`src/rtl/mem_arb_pkg.sv`:
```
// rtl/mem_arb_pkg.sv - shared state and owner encodings for the memory port arbiter
package mem_arb_pkg;

  typedef enum logic [1:0] {
    ST_IDLE  = 2'd0,
    ST_ISSUE = 2'd1,
    ST_WAIT  = 2'd2,
    ST_RESP  = 2'd3
  } state_e;

  typedef enum logic {
    OWN_I = 1'b0,
    OWN_D = 1'b1
  } owner_e;

  function automatic owner_e other_owner(input owner_e o);
    return (o == OWN_I) ? OWN_D : OWN_I;
  endfunction

endpackage

```
`src/rtl/mem_arb_grant.sv`:
```
// rtl/mem_arb_grant.sv - combinational I/D grant pick
// MEM_ARB_ROUND_ROBIN_EN selects round-robin tie-break; otherwise D wins every tie.
module mem_arb_grant
  import mem_arb_pkg::*;
(
  input  logic i_req,
  input  logic d_req,
`ifdef MEM_ARB_ROUND_ROBIN_EN
  input  logic rr_ptr,
`endif
  output logic owner,
  output logic valid
);

  always_comb begin
    valid = i_req | d_req;
    owner = OWN_D;
    if (i_req && d_req) begin
`ifdef MEM_ARB_ROUND_ROBIN_EN
      owner = rr_ptr;
`else
      owner = OWN_D;
`endif
    end else if (i_req) begin
      owner = OWN_I;
    end
  end

endmodule

```
`src/rtl/mem_port_arbiter.sv`:
```
// rtl/mem_port_arbiter.sv - shares one cache-line memory port between I-cache and D-cache
// MEM_ARB_ROUND_ROBIN_EN enables alternating grants on simultaneous requests.
module mem_port_arbiter
  import mem_arb_pkg::*;
#(
  parameter int XLEN   = 32,
  parameter int CLSIZE = 128
) (
  input  logic              clk_i,
  input  logic              rst_ni,
  input  logic              I_strobe_i,
  input  logic [XLEN-1:0]   I_addr_i,
  output logic              I_done_o,
  output logic [CLSIZE-1:0] I_data_o,
  input  logic              D_strobe_i,
  input  logic [XLEN-1:0]   D_addr_i,
  input  logic              D_rw_i,
  input  logic [CLSIZE-1:0] D_data_i,
  output logic              D_done_o,
  output logic [CLSIZE-1:0] D_data_o,
  output logic              M_strobe_o,
  output logic [XLEN-1:0]   M_addr_o,
  output logic              M_rw_o,
  output logic [CLSIZE-1:0] M_data_o,
  input  logic              M_done_i,
  input  logic [CLSIZE-1:0] M_data_i,
  output logic              busy_o
);

  state_e            state_q, state_d;
  owner_e            owner_q;
  logic [XLEN-1:0]   addr_q;
  logic              rw_q;
  logic [CLSIZE-1:0] wdata_q;
  logic [CLSIZE-1:0] rdata_q;
  logic              grant_owner;
  logic              grant_valid;

`ifdef MEM_ARB_ROUND_ROBIN_EN
  owner_e rr_q;
`endif

  mem_arb_grant u_grant (
    .i_req  (I_strobe_i),
    .d_req  (D_strobe_i),
`ifdef MEM_ARB_ROUND_ROBIN_EN
    .rr_ptr (rr_q),
`endif
    .owner  (grant_owner),
    .valid  (grant_valid)
  );

  always_comb begin
    state_d    = state_q;
    M_strobe_o = 1'b0;
    I_done_o   = 1'b0;
    D_done_o   = 1'b0;
    I_data_o   = '0;
    D_data_o   = '0;
    case (state_q)
      ST_IDLE:  if (grant_valid) state_d = ST_ISSUE;
      ST_ISSUE: begin
        M_strobe_o = 1'b1;
        state_d    = ST_WAIT;
      end
      ST_WAIT:  if (M_done_i) state_d = ST_RESP;
      ST_RESP: begin
        state_d = ST_IDLE;
        if (owner_q == OWN_I) begin
          I_done_o = 1'b1;
          I_data_o = rdata_q;
        end else begin
          D_done_o = 1'b1;
          D_data_o = rdata_q;
        end
      end
      default:  state_d = ST_IDLE;
    endcase
  end

  assign M_addr_o = addr_q;
  assign M_rw_o   = rw_q;
  assign M_data_o = wdata_q;
  assign busy_o   = (state_q != ST_IDLE);

  always_ff @(posedge clk_i or negedge rst_ni) begin
    if (!rst_ni) begin
      state_q <= ST_IDLE;
      owner_q <= OWN_D;
      addr_q  <= '0;
      rw_q    <= 1'b0;
      wdata_q <= '0;
      rdata_q <= '0;
`ifdef MEM_ARB_ROUND_ROBIN_EN
      rr_q    <= OWN_I;
`endif
    end else begin
      state_q <= state_d;
      // Requester inputs are only looked at here; afterwards the latched copy drives the port.
      if (state_q == ST_IDLE && grant_valid) begin
        owner_q <= owner_e'(grant_owner);
        if (grant_owner == OWN_D) begin
          addr_q  <= D_addr_i;
          rw_q    <= D_rw_i;
          wdata_q <= D_data_i;
        end else begin
          addr_q  <= I_addr_i;
          rw_q    <= 1'b0;
          wdata_q <= '0;
        end
      end
      if (state_q == ST_WAIT && M_done_i) rdata_q <= M_data_i;
`ifdef MEM_ARB_ROUND_ROBIN_EN
      if (state_q == ST_RESP) rr_q <= other_owner(owner_q);
`endif
    end
  end

endmodule

```
`config.mk`:
```
export PLATFORM = asap7
export DESIGN_NAME = mem_port_arbiter
export DESIGN_NICKNAME = d
export VERILOG_FILES = /design/src/rtl/mem_arb_pkg.sv /design/src/rtl/mem_arb_grant.sv /design/src/rtl/mem_port_arbiter.sv
export SDC_FILE = /design/constraint.sdc
export NUM_CORES = 1
export LEC_CHECK = 0
export BUFFER_PORTS_ARGS = -buffer_cell BUFx2_ASAP7_75t_R
export CAP_MARGIN = 20
export CORE_AREA = 1 1 24.3 24.5
export CORNER = WC
export CTS_CLUSTER_SIZE = 30
export DETAILED_ROUTE_END_ITERATION = 8
export DIE_AREA = 0 0 25.3 25.5
export PLACE_DENSITY = 0.68
export REMOVE_ABC_BUFFERS = 1
export SLEW_MARGIN = 5
export SYNTH_ARGS = -nofsm -noshare
export SYNTH_HDL_FRONTEND = slang
export SYNTH_SLANG_ARGS = --single-unit
```
`constraint.sdc`:
```
# times in ps, capacitances in fF
create_clock -name clk_i -period 500 [get_ports clk_i]
set_clock_uncertainty 20 [all_clocks]
set_input_delay 75 -clock clk_i [delete_from_list [all_inputs] [get_ports clk_i]]
set_output_delay 75 -clock clk_i [all_outputs]
set_load 1 [all_outputs]
```
# Word level (Yosys, flattened, before mapping)
# Index checks and enable logic that the tools add are counted.
word_totals:
  ff_bits: 292
  in_bits: 326
  output_inout_bits: 421
  word_cells: 35
classes:
  n_eq_ne: 5
  mux: 17
  n_bitwise: 1
  n_reduce_logical: 6
op_table:
  columns: ["cell", "n"]
  rows:
  - ["128-bit 2-to-1 mux", 5]
  - ["32-bit 2-to-1 mux", 1]
  - ["1-bit 2-to-1 mux", 8]
  - ["2-bit case mux with 4 select lines", 1]
  - ["2-bit == test (second input constant)", 2]
  - ["2-bit 2-to-1 mux", 2]
  - ["2-bit != test (second input constant)", 2]
  - ["1-bit logical AND", 3]
  - ["2-bit by 1-bit == test with 1-bit output (second input constant)", 1]
  - ["2-bit zero test", 1]
  - ["2-bit AND reduction", 1]
  - ["2-bit nonzero test", 1]
  - ["1-bit OR", 1]

# Depth between registers and ports, before layout
# Gate-level depths: netlist (run 1).
depth:
  word_depth: 3
  mapped_depth: 7
  depth_no_buf: 3

# Cells and area by module
# From an unflattened synthesis (run 1), not the netlist that was laid out.
hier_totals:
  cells_unflattened: 1645
  hier_area_um2: 220.872
modules_own_cells:
  columns: ["module", "n_inst", "cells_per_inst", "area_each_um2", "seq_area_each_um2"]
  rows:
  - ["mem_port_arbiter", 1, 1642, 220.493, 110.691]
  - ["mem_arb_grant", 1, 3, 0.379, 0.000]

# Least setup slack after synthesis (run 1)
# No wires, ideal clock.
synth_timing:
  kind: "register to output"
  start: "register state_q[0]"
  end: "output port D_done_o"
  t_arrival_ps: 305.2
  required_time_ps: 405.0
  setup_slack_ps: 99.8
  stages_incl_launch_ff: 6
  n_path_buf: 3
  cell_sequence: "DFFASRHQNx1 -> BUFx6f -> OR3x1 -> BUFx3 -> BUFx2 -> INVx1"
synth_via:
  elab_chain_len: 2
synth_rtl:
  columns: ["element", "line", "rtl"]
  rows:
  - ["start, declared", "mem_port_arbiter.sv:30", "state_e state_q, state_d;"]
  - ["start signal, assigned", "mem_port_arbiter.sv:98", "state_q <= state_d;"]
  - ["2-bit == test", "mem_port_arbiter.sv:60", "case (state_q)"]
  - ["1-bit 2-to-1 mux", "mem_port_arbiter.sv:60", null]
  - ["end, declared", "mem_port_arbiter.sv:19", "output logic D_done_o,"]
# No other way between the ends.

# Final worst setup path (run 1)
layout_timing:
  start: "register state_q[1]"
  end: "output port busy_o"
layout_via:
  elab_chain_len: 1
layout_rtl:
  columns: ["element", "line", "rtl"]
  rows:
  - ["2-bit nonzero test", "mem_port_arbiter.sv:84", "assign busy_o = (state_q != ST_IDLE);"]
  - ["end, declared", "mem_port_arbiter.sv:27", "output logic busy_o"]
# No other way between the ends.

==> Implementation_results.wiki, run 1 <==
{| class="wikitable"
! Metric !! Value
|-
| M4 WL post-DR || 1.42 mm
|-
| Maximum vdd drop || 3.69 mV
|-
| Global-route congestion overflow total || 0
|-
| Clock input transition at the sequential cells of the worst setup and hold paths || 23 ps
|-
| Top cell family by delay on the critical path || buffers and inverters
|-
| Initial Util || 41.6%
|-
| Clock buffer count from CTS || 18
|-
| Routed length on M2 || 2.42 mm
|-
| Seq/Total Area, Yosys || 49.2%
|-
| Number of unique standard cell types used by synthesis || 24
|-
| Non-filler instance count after layout || 3,185
|-
| Worst setup timing slack at the placement stage || 55.3 ps
|-
| Residual antenna-violating net count after detailed routing || 0
|-
| Count of unresolved DRC violations after routing || 0
|-
| WP data arrival || 470 ps
|-
| DR vias || 22,200
|-
| Wire length of the first global-routing pass || 12.0 mm
|-
| Count of state elements after synthesis || 292
|-
| Cell-by-cell trace of the critical path || BUFx2, AND2x4, BUFx16f, INVx1, BUFx2
|-
| Violations in the final reports || setup timing
|-
| Internal cell power || 1.80 mW
|-
| Pwr/cell area || 8770 nW/um^2
|-
| Status || finished, violations left
|-
| Core region area || 540 um^2
|-
| Share of cells above drive strength 1 || 49.5%
|-
| Number of I/O pins || 747
|-
| Diodes inserted || 0
|-
| Site Rows || 86
|-
| Combined flip-flop and latch cell area || 111 um^2
|-
| Cell total after placement || 2,637
|-
| Type of the most critical hold path || in2async
|-
| Proportion of power drawn by combinational gates || 48.7%
|-
| Pin count of the biggest net entering global routing || 126
|-
| CP endpoint kind || primary output
|-
| Wirelength, routed || 8.35 mm
|-
| Synthesized instance count || 1,648
|-
| Routability-driven placement congestion ratio || 0.628
|-
| 1st-pass router iterations || 4
|-
| Slew Limit Headroom || 31.2%
|-
| Fill cells || 2,478
|-
| HPWL after detailed placement || 5.74 mm
|-
| Clock tree sinks || 292
|-
| Worst stage delay on the critical path || 105 ps
|-
| Library cell used as clock root buffer || BUFx8
|-
| Number of buffers and inverters on the critical path || 4
|-
| Nets@finish || 3,329
|-
| Layout overhead on the synthesized area || 48.4%
|-
| Post-layout worst setup margin || -64.8 ps
|-
| Setup-failing EPs final || 258
|-
| Min Tclk post-route || 565 ps
|-
| Net Sw Frac || 38.3%
|-
| H-Tree Depth || 1
|-
| Internal reg-to-reg setup slack || 8 ps
|-
| Max Clk Rate || 1770 MHz
|-
| Least-Margin Pin Slew || 220 ps
|-
| Pins over their slew limit || 0
|-
| Die outline width || 25.3 um
|-
| Vertical die dimension || 25.5 um
|-
| Maximum buffer depth of the clock tree || 3
|-
| Summed instance area of the synthesized netlist || 225 um^2
|-
| Detail-routed via count per cell || 6.96
|-
| Element type at the critical path start || register
|-
| Number of input and output port buffers inserted || 746
|-
| Sequential Power Share || 37.3%
|-
| Clock power frac || 14.0%
|-
| Top cell by count, worst path || BUFx2
|-
| Average wire per cell in the routed design || 2.62 um
|-
| Source-to-sink clock delay at the later pin of the worst-skew pair || 127 ps
|-
| Area of the multi-input gates || 80.8 um^2
|-
| Number of warnings issued by yosys || 1
|-
| Leakage dissipation || 3760 nW
|-
| Global Route Usage Sum || 14.7%
|-
| Sum of M3 wire segment lengths after detailed routing || 3.91 mm
|-
| Critical path start-end classification || reg2out
|-
| Setup repair after global routing missed its margin || true
|-
| Overall die area || 645 um^2
|-
| Critical-path maximum fanout || 82
|-
| TritonCTS clock tree || done
|-
| Portion of the clock cycle consumed by the worst path in the final layout || 113%
|-
| Max-capacitance violation count || 0
|-
| Violation count after the first detailed-routing iteration || 503
|-
| Required @ worst endpoint || 405 ps
|-
| Slowest cell on crit path || DFFASRHQNx1
|-
| Final hold vios || 0
|-
| Net switching power of the design || 1.12 mW
|-
| Post-synthesis area per instance || 0.136 um^2
|-
| Via count of the first global-routing pass || 20,300
|}
==> cell families after synthesis <==
group	count (synthesis)	share of synthesized area, %
compound gates	325	16.4
xor+xnor	1	0.0713
buf+inv	575	15.7
flops	292	49.2
other cells	1	0.0195
simple gates	454	18.5
==> layout by cell type, fill, tap and decap left out, types with 2 or more instances in the layout <==
cell type	Yosys	final
NOR2x1	256	221
BUFx6f	2	25
INVx3	0	2
BUFx10	0	3
NOR2x2	0	35
DFFASRHQNx1	292	292
AO32x1	129	129
INVx4	0	2
BUFx5	0	10
INVx5	0	2
BUFx16f	0	16
BUFx8	0	6
BUFx2	217	1146
BUFx3	49	121
TIEHIx1	1	292
BUFx12f	6	14
INVx2	0	2
INVx1	298	295
AO21x1	129	129
OR3x1	3	2
OR2x2	32	32
AND3x1	32	32
OA31x2	32	32
OA21x2	32	32
BUFx24	0	2
AND4x1	128	128
==> registers in the layout (all words and copies together), names as in the netlist <==
name / flops
M_data_o: 128
rdata_q: 128
M_addr_o: 32
state_q: 2
M_rw_o: 1
owner_q: 1
==> cell usage after synthesis, drive strengths merged <==
cell       count  share of area, %
BUF          277               9.9
XOR2           1             0.071
OR2           32               1.2
DFFASRHQN    292                49
OA211          1             0.052
AND4         128               5.8
OA21          32               1.5
TIEHI          1             0.019
OA31          32               3.1
AND2           2              0.10
AOI21          1             0.052
NOR2         256                10
AND3          32               1.2
AO21         129               5.0
OAI21          1             0.052
AO32         129               6.7
NAND2          1             0.039
OR3            3              0.12
INV          298               5.8
==> power by group through the flow <==
stage,logic [mW],clock network [mW],registers [mW]
after global placement,1.19,0,1.08
after CTS,1.36,0.409,1.08
after detailed placement,1.20,0,1.08
after global routing,1.48,0.425,1.10
after floorplan,0.856,0,1.11
final,1.43,0.409,1.09
==> final timing paths <==
check / startpoint / depth (start not counted) / to
min in group clk_i: M_data_i[66] / 4 / rdata_q[66]
max in group asynchronous: rst_ni / 3 / owner_q
min: rst_ni / 3 / M_data_o[63]
max reg2reg: state_q[1] / 6 / M_addr_o[27]
min reg2reg: M_data_o[125] / 2 / M_data_o[125]
max: state_q[1] / 5 / busy_o
==> worst register-to-register path, stage by stage, from the launching register on <==
cell and delay (ps):
DFFASRHQNx1 98, BUFx2 42, BUFx2 39, OA211x2 114
OR2x2 73, OA31x2 40, BUFx2 27
==> per-layer routing <==
layer / vias up / track usage, %
M1: 7701 / -
M2: 11400 / 29.7
M3: 2535 / 29.1
M4: 527 / 8.07
M5: 6 / 5.49
M6: 4 / 0.135
M7: - / 0
==> cell type report <==
type / instances / share of cell area [%]
flip-flops and latches: 292 / 33.2
repair buffers: 1321 / 31.2
multi-input cells: 780 / 24.2
inverters: 298 / 3.93
tie cells: 292 / 3.83
clock buffers: 24 / 1.88
well taps: 172 / 1.50
clock inverters: 6 / 0.245
==> timing repair <==
item,in CTS,in global routing
pin swaps,2,2
gates cloned,3,4
hold endpoints to repair,352,24
setup buffers,9,5
setup endpoints to repair,259,286
hold buffers,472,23
==> metrics by stage <==
| step | hold WS, ps | TNS [ps] | total power [mW] | util, % | instance area (um^2) |
|---|---|---|---|---|---|
| 3_5_place_dp | 79.7 | 0 | 2.28 | 51.9 | 281 |
| 4_1_cts | 0.342 | -10365 | 2.85 | 60.7 | 328 |
| 5_1_grt | -0.450 | -15109 | 3.01 | 61.7 | 334 |
| 2_1_floorplan | 12.2 | -548870 | 1.97 | - | 215 |
| 6_report | 2.21 | -10025 | 2.93 | 61.7 | 334 |
| 3_3_place_gp | 79.7 | 0 | 2.27 | 51.9 | 281 |
Power figures use the tool's default switching activity.
==> run 2, diff against run 1 <==
--- a/config.mk
+++ b/config.mk
@@ -7,12 +7,14 @@
 export LEC_CHECK = 0
 export BUFFER_PORTS_ARGS = -buffer_cell BUFx2_ASAP7_75t_R
 export CAP_MARGIN = 20
-export CORE_AREA = 1 1 24.3 24.5
+export CELL_PAD_IN_SITES_DETAIL_PLACEMENT = 1
+export CELL_PAD_IN_SITES_GLOBAL_PLACEMENT = 1
+export CORE_MARGIN = 1
+export CORE_UTILIZATION = 38
 export CORNER = WC
 export CTS_CLUSTER_SIZE = 30
 export DETAILED_ROUTE_END_ITERATION = 8
-export DIE_AREA = 0 0 25.3 25.5
-export PLACE_DENSITY = 0.68
+export PLACE_DENSITY = 0.8
 export REMOVE_ABC_BUFFERS = 1
 export SLEW_MARGIN = 5
 export SYNTH_ARGS = -nofsm -noshare
==> run 2 against run 1 <==
  * The flow still finishes with violations (setup timing)
  * Count of clock-buffer cells in the layout up 4
  * Fmax down 2.6%
  * Sequential share of layout area is 0.47 points higher
  * Flip-flop and latch count unchanged
  * Hold slack better by 5.3 ps
  * Global-route usage increased by 2.4 points
  * Critical path depth increased by 1
  * Total power grew 1.6%
  * Critical endpoint is now D_data_o[84]
==> Implementation_results.wiki, run 2 (same netlist as run 1, synthesis figures left out) <==
{| class="wikitable"
! Metric !! Value
|-
| Final hold vios || 0 (unchanged)
|-
| Pwr/cell area || 9040 nW/um^2 (was 8770 nW/um^2)
|-
| Vertical die dimension || 26.3 um (was 25.5 um)
|-
| CP endpoint kind || primary output (unchanged)
|-
| Critical-path maximum fanout || 30 (was 82)
|-
| Initial Util || 38.6% (was 41.6%)
|-
| Core region area || 583 um^2 (was 540 um^2)
|-
| Wire length of the first global-routing pass || 14.6 mm (was 12.0 mm)
|-
| Clock input transition at the sequential cells of the worst setup and hold paths || 25 ps (was 23 ps)
|-
| Detail-routed via count per cell || 7.29 (was 6.96)
|-
| Maximum buffer depth of the clock tree || 3 (unchanged)
|-
| Sum of negative setup slack || -17,687 ps (was -10,025 ps)
|-
| HPWL after detailed placement || 6.45 mm (was 5.74 mm)
|-
| End of the critical path || D_data_o[84] (was busy_o)
|-
| Max-capacitance violation count || 0 (unchanged)
|-
| Cell area after layout || 329 um^2 (was 334 um^2)
|-
| Least-Margin Pin Slew || 248 ps (was 220 ps)
|-
| Die outline width || 26.3 um (was 25.3 um)
|-
| Maximum vdd drop || 3.15 mV (was 3.69 mV)
|-
| Source-to-sink clock delay at the later pin of the worst-skew pair || 126 ps (was 127 ps)
|-
| Pin count of the biggest net entering global routing || 133 (was 126)
|-
| Share of cells above drive strength 1 || 48.2% (was 49.5%)
|-
| Status || finished, violations left (unchanged)
|-
| H-Tree Depth || 1 (unchanged)
|-
| TritonCTS clock tree || done (unchanged)
|-
| Violations in the final reports || setup timing (unchanged)
|-
| Type of the most critical hold path || in2reg (was in2async)
|-
| Global Route Usage Sum || 17.1% (was 14.7%)
|-
| Element type at the critical path start || register (unchanged)
|-
| Max Clk Rate || 1720 MHz (was 1770 MHz)
|-
| Leakage dissipation || 3600 nW (was 3760 nW)
|-
| Wirelength, routed || 10.3 mm (was 8.35 mm)
|-
| Internal reg-to-reg setup slack || 13 ps (was 8 ps)
|-
| Via count of the first global-routing pass || 21,900 (was 20,300)
|-
| Overall power || 2.97 mW (was 2.93 mW)
|-
| Worst setup path start || state_q[0] (was state_q[1])
|-
| Residual antenna-violating net count after detailed routing || 0 (unchanged)
|-
| Required @ worst endpoint || 405 ps (about the same)
|-
| Average wire per cell in the routed design || 3.23 um (was 2.62 um)
|-
| Nets@finish || 3,319 (was 3,329)
|-
| Top cell family by delay on the critical path || buffers and inverters (unchanged)
|-
| Slew Limit Headroom || 22.5% (was 31.2%)
|-
| Layout overhead on the synthesized area || 46.3% (was 48.4%)
|-
| DR vias || 23,200 (was 22,200)
|-
| Library cell used as clock root buffer || BUFx8 (unchanged)
|-
| Clock tree sinks || 292 (unchanged)
|-
| Slowest cell on crit path || DFFASRHQNx1 (unchanged)
|-
| Diodes inserted || 0 (unchanged)
|-
| Most frequent cells in the layout || BUFx2 (1,211), INVx1 (295), DFFASRHQNx1 (292), TIEHIx1 (292), NOR2x1 (255) (was BUFx2 (1,146), INVx1 (295), DFFASRHQNx1 (292), TIEHIx1 (292), NOR2x1 (221))
|-
| Count of unresolved DRC violations after routing || 0 (unchanged)
|-
| Post-layout worst setup margin || -80.2 ps (was -64.8 ps)
|-
| R2r worst-path depth || 11 (was 6)
|-
| Clock buffer count from CTS || 18 (unchanged)
|-
| Crit path depth || 6 (was 5)
|-
| Worst R2R End || state_q[1] (was M_addr_o[27])
|-
| Startpoint of the worst register-to-register path || state_q[0] (was state_q[1])
|-
| Portion of the clock cycle consumed by the worst path in the final layout || 116% (was 113%)
|-
| Violation count after the first detailed-routing iteration || 634 (was 503)
|-
| Setup-failing EPs final || 259 (was 258)
|-
| WP data arrival || 485 ps (was 470 ps)
|-
| Number of buffers and inverters on the critical path || 4 (unchanged)
|-
| Site Rows || 89 (was 86)
|-
| Fill cells || 4,426 (was 2,478)
|-
| Worst stage delay on the critical path || 99 ps (was 105 ps)
|-
| 1st-pass router iterations || 5 (was 4)
|-
| Most common cell after layout, fill and taps aside || BUFx2 (unchanged)
|-
| Global-route congestion overflow total || 0 (unchanged)
|-
| Number of I/O pins || 747 (unchanged)
|-
| Setup repair after global routing missed its margin || true (unchanged)
|-
| Overall die area || 693 um^2 (was 645 um^2)
|-
| Routability-driven placement congestion ratio || 0.623 (was 0.628)
|-
| Min Tclk post-route || 580 ps (was 565 ps)
|-
| Critical path start-end classification || reg2out (unchanged)
|-
| Pins over their slew limit || 0 (unchanged)
|-
| Number of input and output port buffers inserted || 746 (unchanged)
|-
| Cell-by-cell trace of the critical path || BUFx3, OR3x1, BUFx6f, BUFx12f, NOR2x1, BUFx2 (was BUFx2, AND2x4, BUFx16f, INVx1, BUFx2)
|-
| Area after detailed placement || 281 um^2 (about the same)
|}
run 2: tightest hold or removal path: cells and delay by family:
kind,cells,cell delay (ps)
buffers and inverters,2,52
AO/OA/AOI/OAI,1,26
AND/OR/NAND/NOR,1,24
run 2: area by class of cell:
| cell class | instances | area, um^2 | share of cell area (%) |
|---|---|---|---|
| multi-input cells | 780 | 78.8 | 24.0 |
| inverters | 298 | 13.2 | 4.00 |
| clock inverters | 3 | 0.233 | 0.0709 |
| repair buffers | 1311 | 101 | 30.7 |
| tie cells | 292 | 12.8 | 3.88 |
| well taps | 178 | 5.19 | 1.58 |
| clock buffers | 28 | 7.01 | 2.13 |
| flip-flops and latches | 292 | 111 | 33.6 |
run 2: timing repair:
action / 4_1_cts / 5_1_grt
setup buffers: 19 / 3
endpoints found under the hold margin: 354 / 1
gates cloned: 1 / 3
pin swaps: 1 / 1
endpoints found under the setup margin: 259 / 260
hold buffers: 478 / 1
run 2: power by group:
group,total [mW],leakage [nW],internal (mW),switching (mW)
Sequential,1.10,664,0.876,0.223
Combinational,1.45,2780,0.691,0.753
Clock,0.427,152,0.229,0.198
run 2: metal layers:
| metal | vias up | routed length (um) | GRT usage, % |
|---|---|---|---|
| M2 | 12300 | 2910 | 32.5 |
| M5 | 26 | 741 | 7.06 |
| M1 | 7682 | - | - |
| M3 | 2556 | 5110 | 36.3 |
| M4 | 596 | 1500 | 7.64 |
| M6 | 8 | 31 | 0.421 |
| M7 | - | 2 | 0 |
run 2: worst min path at each step:
| stage | start | to | slack [ps] | cells after the start |
|---|---|---|---|---|
| 2_1_floorplan | rst_ni | owner_q | 12 | 0 |
| 3_3_place_gp | M_data_o[43] | M_data_o[43] | 79 | 2 |
| 3_5_place_dp | M_data_o[67] | M_data_o[67] | 80 | 2 |
| 4_1_cts | M_data_i[14] | rdata_q[14] | 0.05 | 4 |
| 5_1_grt | M_data_i[86] | rdata_q[86] | 0.3 | 4 |
| 6_report | M_data_i[86] | rdata_q[86] | 8 | 4 |
run 2: stage by stage:
stage               std cells  util [%]  setup WS [ps]  hold WS, ps
finish                   3182      56.5          -80.2         7.55
detailed placement       2650      48.3           42.9         80.1
CTS                      3179      56.2          -67.2       0.0528
global route             3182      56.5          -93.6        0.265
global placement         2650      48.3           52.6         79.3
floorplan                1662         -          -1235         12.2
